[config.mk]
export PLATFORM = asap7
export DESIGN_NAME = io_bus_ctrl
export DESIGN_NICKNAME = d
export VERILOG_FILES = /design/src/rtl/io_bus_pkg.sv /design/src/rtl/first_arbiter.sv /design/src/rtl/io_bus_ctrl.sv
export SDC_FILE = /design/constraint.sdc
export NUM_CORES = 1
export LEC_CHECK = 0
export BUFFER_PORTS_ARGS = -buffer_cell BUFx2_ASAP7_75t_R
export CORE_UTILIZATION = 59
export CORNER = WC
export DETAILED_ROUTE_END_ITERATION = 8
export GPL_TIMING_DRIVEN = 0
export PLACE_DENSITY = 0.87
export SYNTH_ARGS = -nofsm -noshare
export SYNTH_HDL_FRONTEND = slang
export SYNTH_HIERARCHICAL = 1
export SYNTH_MINIMUM_KEEP_SIZE = 0
export SYNTH_SLANG_ARGS = --single-unit
[constraint.sdc]
# times in ps, capacitances in fF
create_clock -name clk -period 1100 [get_ports clk]
set_clock_uncertainty 10 [all_clocks]
set_input_delay 220 -clock clk [delete_from_list [all_inputs] [get_ports clk]]
set_output_delay 220 -clock clk [all_outputs]
set_load 1 [all_outputs]
[src/rtl/io_bus_pkg.sv]
// Shared encodings for the I/O bus controller: address spaces, round FSM states,
// I/O register word offsets and the random-number LFSR step.
package io_bus_pkg;

    localparam logic [1:0] SPACE_PROG = 2'd0;
    localparam logic [1:0] SPACE_DATA = 2'd1;
    localparam logic [1:0] SPACE_IO   = 2'd2;

    typedef enum logic [1:0] {
        ST_IDLE   = 2'd0,
        ST_ARMED  = 2'd1,
        ST_LOCKED = 2'd2
    } state_e;

    localparam int OFF_STATUS = 32'd0;
    localparam int OFF_FIRST  = 32'd1;
    localparam int OFF_RAND   = 32'd2;
    localparam int OFF_CTRL   = 32'd3;
    localparam int OFF_P0     = 32'd4;

    // Fibonacci form, taps 16,14,13,11 seen from the shift-right side
    function automatic logic [15:0] lfsr_next(input logic [15:0] cur);
        return {cur[0] ^ cur[2] ^ cur[3] ^ cur[5], cur[15:1]};
    endfunction

endpackage

[src/rtl/first_arbiter.sv]
// Lowest-index priority encoder used to pick the player who buzzed first.
module first_arbiter #(
    parameter int N = 4
) (
    input  logic [N-1:0] i_valid,
    output logic         o_any,
    output logic [2:0]   o_idx
);

    assign o_any = |i_valid;

    // Scan downwards so the lowest asserted index is the last one written
    always_comb begin
        o_idx = 3'd0;
        for (int i = N - 1; i >= 0; i--) begin
            o_idx = i_valid[i] ? 3'(i) : o_idx;
        end
    end

endmodule

[src/rtl/io_bus_ctrl.sv]
// Memory-mapped I/O controller: address decode, player display registers, LFSR and
// buzz-in round arbitration. Define IO_BUS_IRQ_EN to add the registered irq output.
module io_bus_ctrl
    import io_bus_pkg::*;
#(
    parameter int                ADDR_W      = 16,
    parameter int                DATA_W      = 16,
    parameter int                NUM_PLAYERS = 4,
    parameter int                PIN_W       = 4,
    parameter logic [ADDR_W-1:0] PROG_TOP    = 16'hA000,
    parameter logic [ADDR_W-1:0] IO_BASE     = 16'hC000,
    parameter logic [15:0]       LFSR_SEED   = 16'hACE1
) (
    input  logic                          clk,
    input  logic                          rst,
    input  logic [ADDR_W-1:0]             adr,
    input  logic [DATA_W-1:0]             writedata,
    input  logic                          memwrite,
    input  logic                          memread,
    input  logic [NUM_PLAYERS-1:0]        player_valid,
    input  logic [NUM_PLAYERS*PIN_W-1:0]  player_code,
    output logic                          mem_en,
    output logic [1:0]                    space,
    output logic [DATA_W-1:0]             readdata,
    output logic                          readvalid,
    output logic [NUM_PLAYERS*DATA_W-1:0] p_regs,
`ifdef IO_BUS_IRQ_EN
    output logic                          irq,
`endif
    output logic [DATA_W-1:0]             rand_val
);

    logic                          w_is_io;
    logic [ADDR_W-1:0]             w_off;
    logic                          w_wr_io;
    logic                          w_rd_io;
    logic                          w_status_wr;
    logic                          w_arm;
    logic                          w_any;
    logic [2:0]                    w_idx;
    logic                          w_irq_stat;
    logic [DATA_W-1:0]             w_p_rd;
    logic [DATA_W-1:0]             w_rdata;

    state_e                        r_state;
    state_e                        w_state_n;
    logic [NUM_PLAYERS-1:0]        r_flags;
    logic [NUM_PLAYERS-1:0]        w_flags_n;
    logic [2:0]                    r_first_id;
    logic [2:0]                    w_first_id_n;
    logic [PIN_W-1:0]              r_first_code;
    logic [PIN_W-1:0]              w_first_code_n;
    logic [15:0]                   r_lfsr;
    logic [NUM_PLAYERS*DATA_W-1:0] r_p_regs;
    logic [DATA_W-1:0]             r_readdata;
    logic                          r_readvalid;

    assign w_is_io     = (adr >= IO_BASE);
    assign w_off       = adr - IO_BASE;
    assign w_wr_io     = memwrite & w_is_io;
    assign w_rd_io     = memread & ~memwrite & w_is_io;
    assign w_status_wr = w_wr_io && (w_off == ADDR_W'(OFF_STATUS));
    assign w_arm       = w_wr_io && (w_off == ADDR_W'(OFF_CTRL)) && writedata[0];

    assign mem_en    = ~w_is_io;
    assign readdata  = r_readdata;
    assign readvalid = r_readvalid;
    assign p_regs    = r_p_regs;
    assign rand_val  = DATA_W'(r_lfsr);

    // Address-space classification for the exmem side
    always_comb begin
        if (adr < PROG_TOP) begin
            space = SPACE_PROG;
        end else if (!w_is_io) begin
            space = SPACE_DATA;
        end else begin
            space = SPACE_IO;
        end
    end

    first_arbiter #(
        .N(NUM_PLAYERS)
    ) u_first_arbiter (
        .i_valid(player_valid),
        .o_any  (w_any),
        .o_idx  (w_idx)
    );

    // Round FSM next state; a STATUS write beats an arm, and an arm swallows same-cycle buzzes
    always_comb begin
        w_state_n      = r_state;
        w_flags_n      = r_flags;
        w_first_id_n   = r_first_id;
        w_first_code_n = r_first_code;
        if (w_status_wr) begin
            w_state_n = ST_IDLE;
            w_flags_n = '0;
        end else if (w_arm) begin
            w_state_n      = ST_ARMED;
            w_flags_n      = '0;
            w_first_id_n   = 3'd0;
            w_first_code_n = '0;
        end else begin
            case (r_state)
                ST_ARMED: begin
                    w_flags_n = r_flags | player_valid;
                    if (w_any) begin
                        w_state_n      = ST_LOCKED;
                        w_first_id_n   = w_idx;
                        w_first_code_n = player_code[w_idx*PIN_W +: PIN_W];
                    end else begin
                        w_state_n = ST_ARMED;
                    end
                end
                ST_LOCKED: w_flags_n = r_flags | player_valid;
                default:   w_state_n = r_state;
            endcase
        end
    end

    // FSM state register
    always_ff @(posedge clk or negedge rst) begin
        if (!rst) begin
            r_state <= ST_IDLE;
        end else begin
            r_state <= w_state_n;
        end
    end

    // Round capture registers, player registers and the free-running LFSR
    always_ff @(posedge clk or negedge rst) begin
        if (!rst) begin
            r_flags      <= '0;
            r_first_id   <= 3'd0;
            r_first_code <= '0;
            r_lfsr       <= LFSR_SEED;
            r_p_regs     <= '0;
        end else begin
            r_flags      <= w_flags_n;
            r_first_id   <= w_first_id_n;
            r_first_code <= w_first_code_n;
            r_lfsr       <= lfsr_next(r_lfsr);
            for (int i = 0; i < NUM_PLAYERS; i++) begin
                if (w_wr_io && (w_off == ADDR_W'(OFF_P0 + i))) begin
                    r_p_regs[i*DATA_W +: DATA_W] <= writedata;
                end
            end
        end
    end

`ifdef IO_BUS_IRQ_EN
    logic r_irq;
    logic w_irq_n;

    assign irq        = r_irq;
    assign w_irq_stat = r_irq;

    // irq rises on the ARMED->LOCKED capture and only a STATUS write drops it
    always_comb begin
        if (w_status_wr) begin
            w_irq_n = 1'b0;
        end else if (!w_arm && (r_state == ST_ARMED) && w_any) begin
            w_irq_n = 1'b1;
        end else begin
            w_irq_n = r_irq;
        end
    end

    // irq register
    always_ff @(posedge clk or negedge rst) begin
        if (!rst) begin
            r_irq <= 1'b0;
        end else begin
            r_irq <= w_irq_n;
        end
    end
`else
    assign w_irq_stat = 1'b0;
`endif

    // Player register read-back; unmatched offsets fall through as zero
    always_comb begin
        w_p_rd = '0;
        for (int i = 0; i < NUM_PLAYERS; i++) begin
            w_p_rd = (w_off == ADDR_W'(OFF_P0 + i)) ? r_p_regs[i*DATA_W +: DATA_W] : w_p_rd;
        end
    end

    // I/O read mux
    always_comb begin
        w_rdata = '0;
        case (w_off)
            ADDR_W'(OFF_STATUS): begin
                w_rdata[NUM_PLAYERS-1:0] = r_flags;
                w_rdata[13:12]           = r_state;
                w_rdata[14]              = w_irq_stat;
                w_rdata[15]              = (r_state == ST_LOCKED);
            end
            ADDR_W'(OFF_FIRST): w_rdata = DATA_W'({r_first_code, 1'b0, r_first_id});
            ADDR_W'(OFF_RAND):  w_rdata = DATA_W'(r_lfsr);
            default:            w_rdata = w_p_rd;
        endcase
    end

    // Registered read port: one-cycle latency, write-only cycles give no pulse
    always_ff @(posedge clk or negedge rst) begin
        if (!rst) begin
            r_readdata  <= '0;
            r_readvalid <= 1'b0;
        end else if (w_rd_io) begin
            r_readdata  <= w_rdata;
            r_readvalid <= 1'b1;
        end else begin
            r_readvalid <= 1'b0;
        end
    end

endmodule

==> results.sh, run 1 <==
export IMPL_synthArstFlopShare_pct=100
export IMPL_cts_root_buf="BUFx4"
export IMPL_yosysMostFrequentCell="INVx1"
export IMPL_grt_pass1_vias=6366
export IMPL_portBuffers=154
export IMPL_path_class="in2reg"
export IMPL_route_detailed_drc=0
export IMPL_min_period_ps=607
export IMPL_via_per_inst=7.00
export IMPL_ys_seq_area_share_pct=48.9
export IMPL_rsz0062_at_grt="false"
export IMPL_ir_drop_mv=0.769
export IMPL_dr_pass1_iters=4
export IMPL_fin_ws_ps=493
export IMPL_numCtsBuffers=9
export IMPL_cpPeakStageDelay_ps=76
export IMPL_cts_sinks=110
export IMPL_synthTopCellsByArea="DFFASRHQNx1, OA21x2, NAND2x1"
export IMPL_min_path_type="reg2reg"
export IMPL_dieArea_sq_um=197
export IMPL_start_kind="input port"
export IMPL_ys_ff_latch=110
export IMPL_place_congestion=0.589
export IMPL_cp_required_ps=1154
export IMPL_synth_common_cells="INVx1, DFFASRHQNx1, OA21x2"
export IMPL_grt_ovfl_total=0
export IMPL_cp_arrival_ps=661
export IMPL_max_freq_mhz=1650
export IMPL_fp_coreArea_sq_um=142
export IMPL_path_max_fanout=10
export IMPL_run_status="finished, final reports clean"
export IMPL_post_place_ws_ps=390
export IMPL_dieWidth_um=14.0
export IMPL_n_antenna_cell=0
export IMPL_critical_path_top_delay_family="simple AND/OR/NAND/NOR gates"
export IMPL_drv_cap=0
export IMPL_path_cells="BUFx2 -> OR4x1 -> OR3x1 -> BUFx6f -> OR5x1 -> BUFx3 -> OA22x2 -> AO221x1 -> AOI22x1"
export IMPL_grt_pass1_wl_um=3230
export IMPL_slew_headroom_pct=51.4
export IMPL_crit_buf_inv=3
export IMPL_worst_pin_slew_ps=156
export IMPL_final_hold_viol_count=0
export IMPL_synthFlopType="DFFASRHQNx1"
export IMPL_h_tree_depth=3
export IMPL_cp_slowest_cell="OR4x1"
export IMPL_tritoncts="done"
export IMPL_power_density_nw_per_um2=1430
export IMPL_synth_cell_types=33
export IMPL_ctsResizeCount=0
export IMPL_maxSlewViolCount=0
export IMPL_setup_viol=0
export IMPL_fin_crit_sh_pct=55.1
export IMPL_drtIter0Drc=168
export IMPL_cts_buffer_depth=2
export IMPL_yosysTopAreaCell="DFFASRHQNx1"
export IMPL_synth_top_area_share_pct=48.9
export IMPL_wire_per_inst_um=2.16
export IMPL_cts_setup_buffers=0
export IMPL_final_nets=939
export IMPL_p_leak_nw=1240
export IMPL_clk_pin_slew_ps=45
export IMPL_boundaryPins=156
export IMPL_drt_total_wl_um=2110
export IMPL_postRouteAntennaNets=0
export IMPL_post_dp_hpwl_um=1650
export IMPL_final_util_pct=74.8
export IMPL_grt_max_degree=44
export IMPL_cts_hold_buffers=0
export IMPL_rows=44
export IMPL_critPathCaptureType="register"
export IMPL_yosysWarnings=33
export IMPL_grt_usage_pct=13.1
export IMPL_syn_to_final_growth_pct=24.9
export IMPL_clk_latency_ps=102
export IMPL_drive_gt1_share_pct=40.9
export IMPL_initial_core_util_pct=59.9
export IMPL_setup_tns_ps=0
export IMPL_dr_total_vias=6831
export IMPL_die_h_um=14.0
export IMPL_synth_area_sq_um=85.3
export IMPL_syn_inst=607
export IMPL_synth_area_per_cell_sq_um=0.141
[cell families after synthesis]
family | synth area share (%)
xor+xnor | 0.752
buf+inv | 9.33
compound gates | 24.1
other cells | 0.103
flops | 48.9
simple gates | 16.9
[registers in the layout (all words and copies together), names as in the netlist]
| register | flops |
|---|---|
| r_first_id | 3 |
| p_regs | 64 |
| rand_val | 16 |
| r_first_code | 4 |
| r_flags | 4 |
| r_state | 2 |
| readvalid | 1 |
| readdata | 16 |
[cell usage in the layout (no fill, tap or decap), types with 2 or more instances in the layout]
master / instances
OA211x2: 16
OAI21x1: 7
DFFASRHQNx1: 110
NAND2x1: 82
TIEHIx1: 110
AND2x2: 21
AOI22x1: 9
OA222x2: 13
XNOR2x2: 3
BUFx3: 2
NOR3x1: 2
NOR2x1: 5
OR3x1: 14
INVx5: 3
OA22x2: 8
OA21x2: 84
BUFx24: 2
AND3x1: 3
OR2x2: 11
OR5x1: 4
BUFx4: 9
AO221x1: 3
INVx1: 123
OR4x1: 14
BUFx2: 178
BUFx6f: 4
AOI211x1: 4
AOI21x1: 7
AO21x1: 25
[routing by layer]
| metal | track usage (%) | vias up | wire [um] |
|---|---|---|---|
| M6 | 0 | 0 | 2 |
| M4 | 5.04 | 104 | 333 |
| M1 | - | 2433 | - |
| M2 | 29.0 | 3624 | 643 |
| M3 | 26.7 | 668 | 1040 |
| M5 | 3.48 | 2 | 88 |
| M7 | 0 | - | 0 |
[final cells by class]
cell class / count / area [sq um]
sequential: 110 / 41.7
inverter: 123 / 5.38
clock buffer: 11 / 1.30
tap: 88 / 2.57
buffer: 31 / 2.58
timing repair buffer: 156 / 12.1
clock inverter: 5 / 0.496
tie: 111 / 4.86
multi-input combinational: 341 / 35.5
fill: 730 / 35.9
[final timing paths]
kind                                    from  cells past startpoint              end  slack, ps
worst max-delay path                 adr[13]                      9      readdata[7]        493
worst min-delay path            rand_val[10]                      1      rand_val[9]         68
worst max register to register    r_state[1]                      5  r_first_code[0]        749
worst min register to register  rand_val[10]                      1      rand_val[9]         68
max in group asynchronous                rst                      3     rand_val[15]        789
min in group asynchronous                rst                      1       p_regs[21]        109
[per-stage QoR]
stage	hold slack, ps	cell area [sq um]	total power, mW	std cells
floorplan	70.2	90.1	0.0924	716
global placement	71.6	104	0.102	958
detailed placement	72.7	105	0.103	960
CTS	67.1	107	0.151	976
global route	72.1	107	0.156	976
finish	67.8	107	0.152	976
[report_power, final]
part	total, mW	internal, mW	switching [mW]
registers	0.0783	0.0758	0.00215
logic	0.0228	0.00998	0.0119
clock network	0.0510	0.0193	0.0316
total	0.152	0.105	0.0457
(Power assumes the default switching activity.)
==> inputs of run 2 (changes only) <==
--- a/config.mk
+++ b/config.mk
@@ -6,11 +6,11 @@
 export NUM_CORES = 1
 export LEC_CHECK = 0
 export BUFFER_PORTS_ARGS = -buffer_cell BUFx2_ASAP7_75t_R
-export CORE_UTILIZATION = 59
+export CORE_UTILIZATION = 55
 export CORNER = WC
 export DETAILED_ROUTE_END_ITERATION = 8
 export GPL_TIMING_DRIVEN = 0
-export PLACE_DENSITY = 0.87
+export PLACE_DENSITY = 0.82
 export SYNTH_ARGS = -nofsm -noshare
 export SYNTH_HDL_FRONTEND = slang
 export SYNTH_HIERARCHICAL = 1
==> constraint.sdc (replaced) <==
# times in ps, capacitances in fF
create_clock -name clk -period 580 [get_ports clk]
set_clock_uncertainty 10 [all_clocks]
set_input_delay 116 -clock clk [delete_from_list [all_inputs] [get_ports clk]]
set_output_delay 116 -clock clk [all_outputs]
set_load 1 [all_outputs]
==> results.sh, run 2 (same netlist as run 1, synthesis figures left out) <==
export IMPL_run_status="finished, final reports clean"
export IMPL_drt_total_wl_um=2200
export IMPL_n_antenna_cell=0
export IMPL_grt_pass1_wl_um=3370
export IMPL_cp_required_ps=638
export IMPL_p_leak_nw=1240
export IMPL_slew_headroom_pct=51.7
export IMPL_grt_max_degree=48
export IMPL_final_cell_area_sq_um=107
export IMPL_r2r_start="r_state[1]"
export IMPL_drtIter0Drc=207
export IMPL_largest_reg_flops=64
export IMPL_final_common_cell="BUFx2"
export IMPL_setup_tns_ps=0
export IMPL_final_nets=939
export IMPL_ctsResizeCount=0
export IMPL_seqPwrFrac_pct=51.2
export IMPL_fp_coreArea_sq_um=151
export IMPL_place_congestion=0.600
export IMPL_tritoncts="done"
export IMPL_worst_pin_slew_ps=154
export IMPL_r2r_end="r_first_id[0]"
export IMPL_min_period_ps=510
export IMPL_cp_arrival_ps=568
export IMPL_dieArea_sq_um=209
export IMPL_pwr_share_clk_pct=34.1
export IMPL_boundaryPins=156
export IMPL_cts_setup_buffers=0
export IMPL_portBuffers=154
export IMPL_h_tree_depth=3
export IMPL_power_density_nw_per_um2=2720
export IMPL_switching_share_pct=28.3
export IMPL_ir_drop_mv=1.22
export IMPL_rows=45
export IMPL_fin_crit_sh_pct=88.0
export IMPL_post_dp_hpwl_um=1700
export IMPL_path_class="in2reg"
export IMPL_p_int_mw=0.206
export IMPL_p_switching_mw=0.0820
export IMPL_grt_pass1_vias=6611
export IMPL_final_cell_mix="BUFx2, INVx1, DFFASRHQNx1, TIEHIx1, OA21x2"
export IMPL_maxSlewViolCount=0
export IMPL_grt_ovfl_total=0
export IMPL_start_kind="input port"
export IMPL_critPathCaptureType="register"
export IMPL_clk_pin_slew_ps=45
export IMPL_cts_buffer_depth=2
export IMPL_wire_per_inst_um=2.25
export IMPL_final_hold_viol_count=0
export IMPL_setup_viol=0
export IMPL_route_detailed_drc=0
export IMPL_r2r_cells=6
export IMPL_rsz0062_at_grt="false"
export IMPL_cts_hold_buffers=0
export IMPL_drive_gt1_share_pct=40.9
export IMPL_max_freq_mhz=1960
export IMPL_path_max_fanout=10
export IMPL_syn_to_final_growth_pct=24.9
export IMPL_grt_usage_pct=12.8
export IMPL_postRouteAntennaNets=0
export IMPL_min_path_type="in2async"
export IMPL_postPlaceCellArea_sq_um=105
export IMPL_p_comb_share_pct=14.7
export IMPL_reg2reg_slack_ps=210
export IMPL_cts_sinks=110
export IMPL_dieWidth_um=14.5
export IMPL_dr_total_vias=6853
export IMPL_initial_core_util_pct=56.5
export IMPL_clk_latency_ps=101
export IMPL_cts_root_buf="BUFx4"
export IMPL_die_h_um=14.5
export IMPL_numCtsBuffers=9
export IMPL_dr_pass1_iters=4
export IMPL_via_per_inst=7.01
export IMPL_drv_cap=0
run 2: cell types whose count changed in the layout (fill, tap and decap cells not counted):
cell | previous run | this run
INVx6 | 1 | 0
INVx3 | 1 | 0
BUFx24 | 2 | 1
BUFx10 | 1 | 3
INVx5 | 3 | 1
BUFx16f | 0 | 1
BUFx8 | 1 | 0
BUFx2 | 178 | 181
run 2: layout make-up:
class / instances / area (sq um)
Tie cell: 111 / 4.86
Multi-Input combinational cell: 341 / 35.5
Sequential cell: 110 / 41.7
Timing Repair Buffer: 156 / 12.0
Clock inverter: 1 / 0.102
Tap cell: 90 / 2.62
Buffer: 31 / 2.58
Fill cell: 772 / 44.3
Inverter: 123 / 5.38
Clock buffer: 15 / 1.75
run 2: worst max-delay path: stages:
cell and delay (ps):
BUFx2 26, OR4x1 77, OR3x1 64, OR5x1 76, OR2x2 40, BUFx2 39, BUFx2 59, NAND2x1 29
OA21x2 35
run 2: routing by layer:
metal	vias to the layer above	global-route usage [%]	share of wire, %	routed length (um)
M1	2433	-	-	-
M2	3661	28.0	30	654
M3	653	26.1	49	1090
M4	106	5.02	16	355
M5	0	4.05	4.6	101
M6	0	0	0	0
M7	-	0	0	0
run 2: power groups by stage:
| stage | sequential, mW | combinational (mW) | clock, mW |
|---|---|---|---|
| finish | 0.148 | 0.0425 | 0.0988 |
| global route | 0.149 | 0.0450 | 0.104 |
| CTS | 0.148 | 0.0421 | 0.0990 |
| detailed placement | 0.153 | 0.0420 | 0 |
| global placement | 0.154 | 0.0397 | 0 |
| floorplan | 0.152 | 0.0225 | 0 |
run 2: worst max path at each step:
stage	start	to	slack, ps
after global placement	adr[13]	readdata[7]	-26
after CTS	adr[13]	readdata[7]	78
final	adr[13]	p_regs[45]	70
after floorplan	adr[8]	readdata[12]	36
after detailed placement	adr[13]	readdata[7]	-30
after global routing	adr[13]	readdata[7]	71
run 2: stage by stage:
step / worst slack, ps / power, mW / cells / hold WS [ps] / utilization [%]
after floorplan: 36.1 / 0.174 / 716 / 63.2 / -
after global placement: -26.1 / 0.193 / 960 / 71.5 / 68.9
after detailed placement: -29.8 / 0.195 / 962 / 71.7 / 69.4
after CTS: 77.9 / 0.289 / 978 / 7.68 / 70.6
after global routing: 71.2 / 0.298 / 978 / 0.961 / 70.6
final: 69.7 / 0.290 / 978 / 5.00 / 70.6
==> inputs of run 3 (changes only) <==
==> constraint.sdc (replaced) <==
# times in ps, capacitances in fF
create_clock -name clk -period 580 [get_ports clk]
set_clock_uncertainty 10 [all_clocks]
set_input_delay 29 -clock clk [delete_from_list [all_inputs] [get_ports clk]]
set_output_delay 29 -clock clk [all_outputs]
set_load 1 [all_outputs]
==> results.sh, run 3 (same netlist as run 1, synthesis figures left out) <==
export IMPL_run_status="finished, final reports clean"
export IMPL_route_detailed_drc=0
export IMPL_grt_usage_pct=13.1
export IMPL_postRouteAntennaNets=0
export IMPL_min_period_ps=423
export IMPL_dr_wl_m4_um=366
export IMPL_die_h_um=14.5
export IMPL_final_nets=989
export IMPL_multi_input_area_sq_um=35.5
export IMPL_wire_per_inst_um=2.18
export IMPL_dieWidth_um=14.5
export IMPL_rows=45
export IMPL_seqCellArea_sq_um=41.7
export IMPL_cpPeakStageDelay_ps=78
export IMPL_cts_sinks=110
export IMPL_critPathCaptureType="register"
export IMPL_cts_root_buf="BUFx4"
export IMPL_top_layer_used="M5"
export IMPL_setup_viol=0
export IMPL_power_density_nw_per_um2=2670
export IMPL_cts_setup_buffers=0
export IMPL_portBuffers=154
export IMPL_path_class="in2reg"
export IMPL_largest_reg_flops=64
export IMPL_grt_pass1_wl_um=3440
export IMPL_wl_m2_um=659
export IMPL_via_per_inst=6.86
export IMPL_dr_pass1_iters=4
export IMPL_cts_buffer_depth=2
export IMPL_fillCellCount=740
export IMPL_holdWs_ps=6.17
export IMPL_cp_slowest_cell="OR4x1"
export IMPL_boundaryPins=156
export IMPL_rsz0062_at_grt="false"
export IMPL_place_inst=962
export IMPL_fp_coreArea_sq_um=151
export IMPL_final_cell_mix="BUFx2, INVx1, DFFASRHQNx1, TIEHIx1, OA21x2"
export IMPL_n_antenna_cell=0
export IMPL_clk_latency_ps=101
export IMPL_fin_crit_sh_pct=72.9
export IMPL_final_hold_viol_count=0
export IMPL_final_util_pct=73.0
export IMPL_dieArea_sq_um=209
export IMPL_m3WireLength_um=1120
export IMPL_drt_total_wl_um=2240
export IMPL_post_dp_hpwl_um=1700
export IMPL_setup_tns_ps=0
export IMPL_cp_arrival_ps=481
export IMPL_path_cells="BUFx2 -> OR4x1 -> OR3x1 -> OR5x1 -> OR2x2 -> BUFx2 -> BUFx2 -> NAND2x1 -> OA21x2"
export IMPL_start_kind="input port"
export IMPL_drtIter0Drc=148
export IMPL_final_cell_area_sq_um=110
export IMPL_dr_total_vias=7047
export IMPL_tritoncts="done"
export IMPL_grt_max_degree=48
export IMPL_max_freq_mhz=2370
export IMPL_cp_required_ps=638
export IMPL_finalNonFillerCells=1028
export IMPL_drv_cap=0
export IMPL_final_common_cell="BUFx2"
export IMPL_ir_drop_mv=1.22
export IMPL_cp_common_cell="BUFx2"
export IMPL_drive_gt1_share_pct=44.0
export IMPL_grt_ovfl_total=0
export IMPL_place_congestion=0.600
export IMPL_maxSlewViolCount=0
export IMPL_initial_core_util_pct=56.5
export IMPL_slew_headroom_pct=35.0
export IMPL_numCtsBuffers=9
export IMPL_path_max_fanout=10
export IMPL_postPlaceCellArea_sq_um=105
export IMPL_clk_pin_slew_ps=48
export IMPL_worst_pin_slew_ps=208
export IMPL_syn_to_final_growth_pct=29.2
export IMPL_grt_pass1_vias=6794
export IMPL_h_tree_depth=3
export IMPL_p_leak_nw=1290
export IMPL_min_path_type="in2reg"
==> run 3: final timing paths <==
check	end	cells after the start	slack (ps)	from
max in group asynchronous	rand_val[7]	7	412	rst
setup / recovery	p_regs[45]	9	157	adr[13]
setup reg to reg	r_first_id[0]	6	213	r_state[1]
hold / removal	p_regs[17]	4	6	writedata[1]
min in group asynchronous	p_regs[9]	6	22	rst
hold reg to reg	rand_val[6]	1	67	rand_val[7]
==> run 3: cell type report <==
cell class              instances  share of cell area [%]
flip-flops and latches        110                    37.8
multi-input cells             341                    32.3
repair buffers                206                    14.2
inverters                     123                    4.88
tie cells                     111                    4.41
well taps                      90                    2.38
plain buffers                  31                    2.34
clock buffers                  15                    1.59
clock inverters                 1                  0.0926
==> run 3: worst max-delay path: cells and delay by family <==
family	cells	cell delay, ps
and+or+nand+nor	5	286
AOI/OAI and AO/OA	1	35
buffers and inverters	3	124
==> run 3: metrics by stage <==
stage	setup WS [ps]	total power [mW]
4_1_cts	165	0.293
5_1_grt	158	0.302
6_report	157	0.295
3_3_place_gp	60.9	0.193
3_5_place_dp	57.2	0.195
2_1_floorplan	123	0.174
==> run 3: per-layer routing <==
layer	track usage [%]	vias up
M1	-	2533
M2	28.5	3754
M3	27.0	651
M4	4.77	109
M5	3.89	0
M6	0	0
M7	0	-
==> run 3: power by group <==
part | switching, mW | internal [mW] | leakage [nW]
combinational | 0.0240 | 0.0220 | 962
sequential | 0.00412 | 0.144 | 294
clock | 0.0555 | 0.0437 | 32.2
==> run 3: repair_timing <==
action / in CTS / in global routing
hold buffers: 41 / 9
gates resized for setup: 0 / 0
hold endpoints to repair: 134 / 33
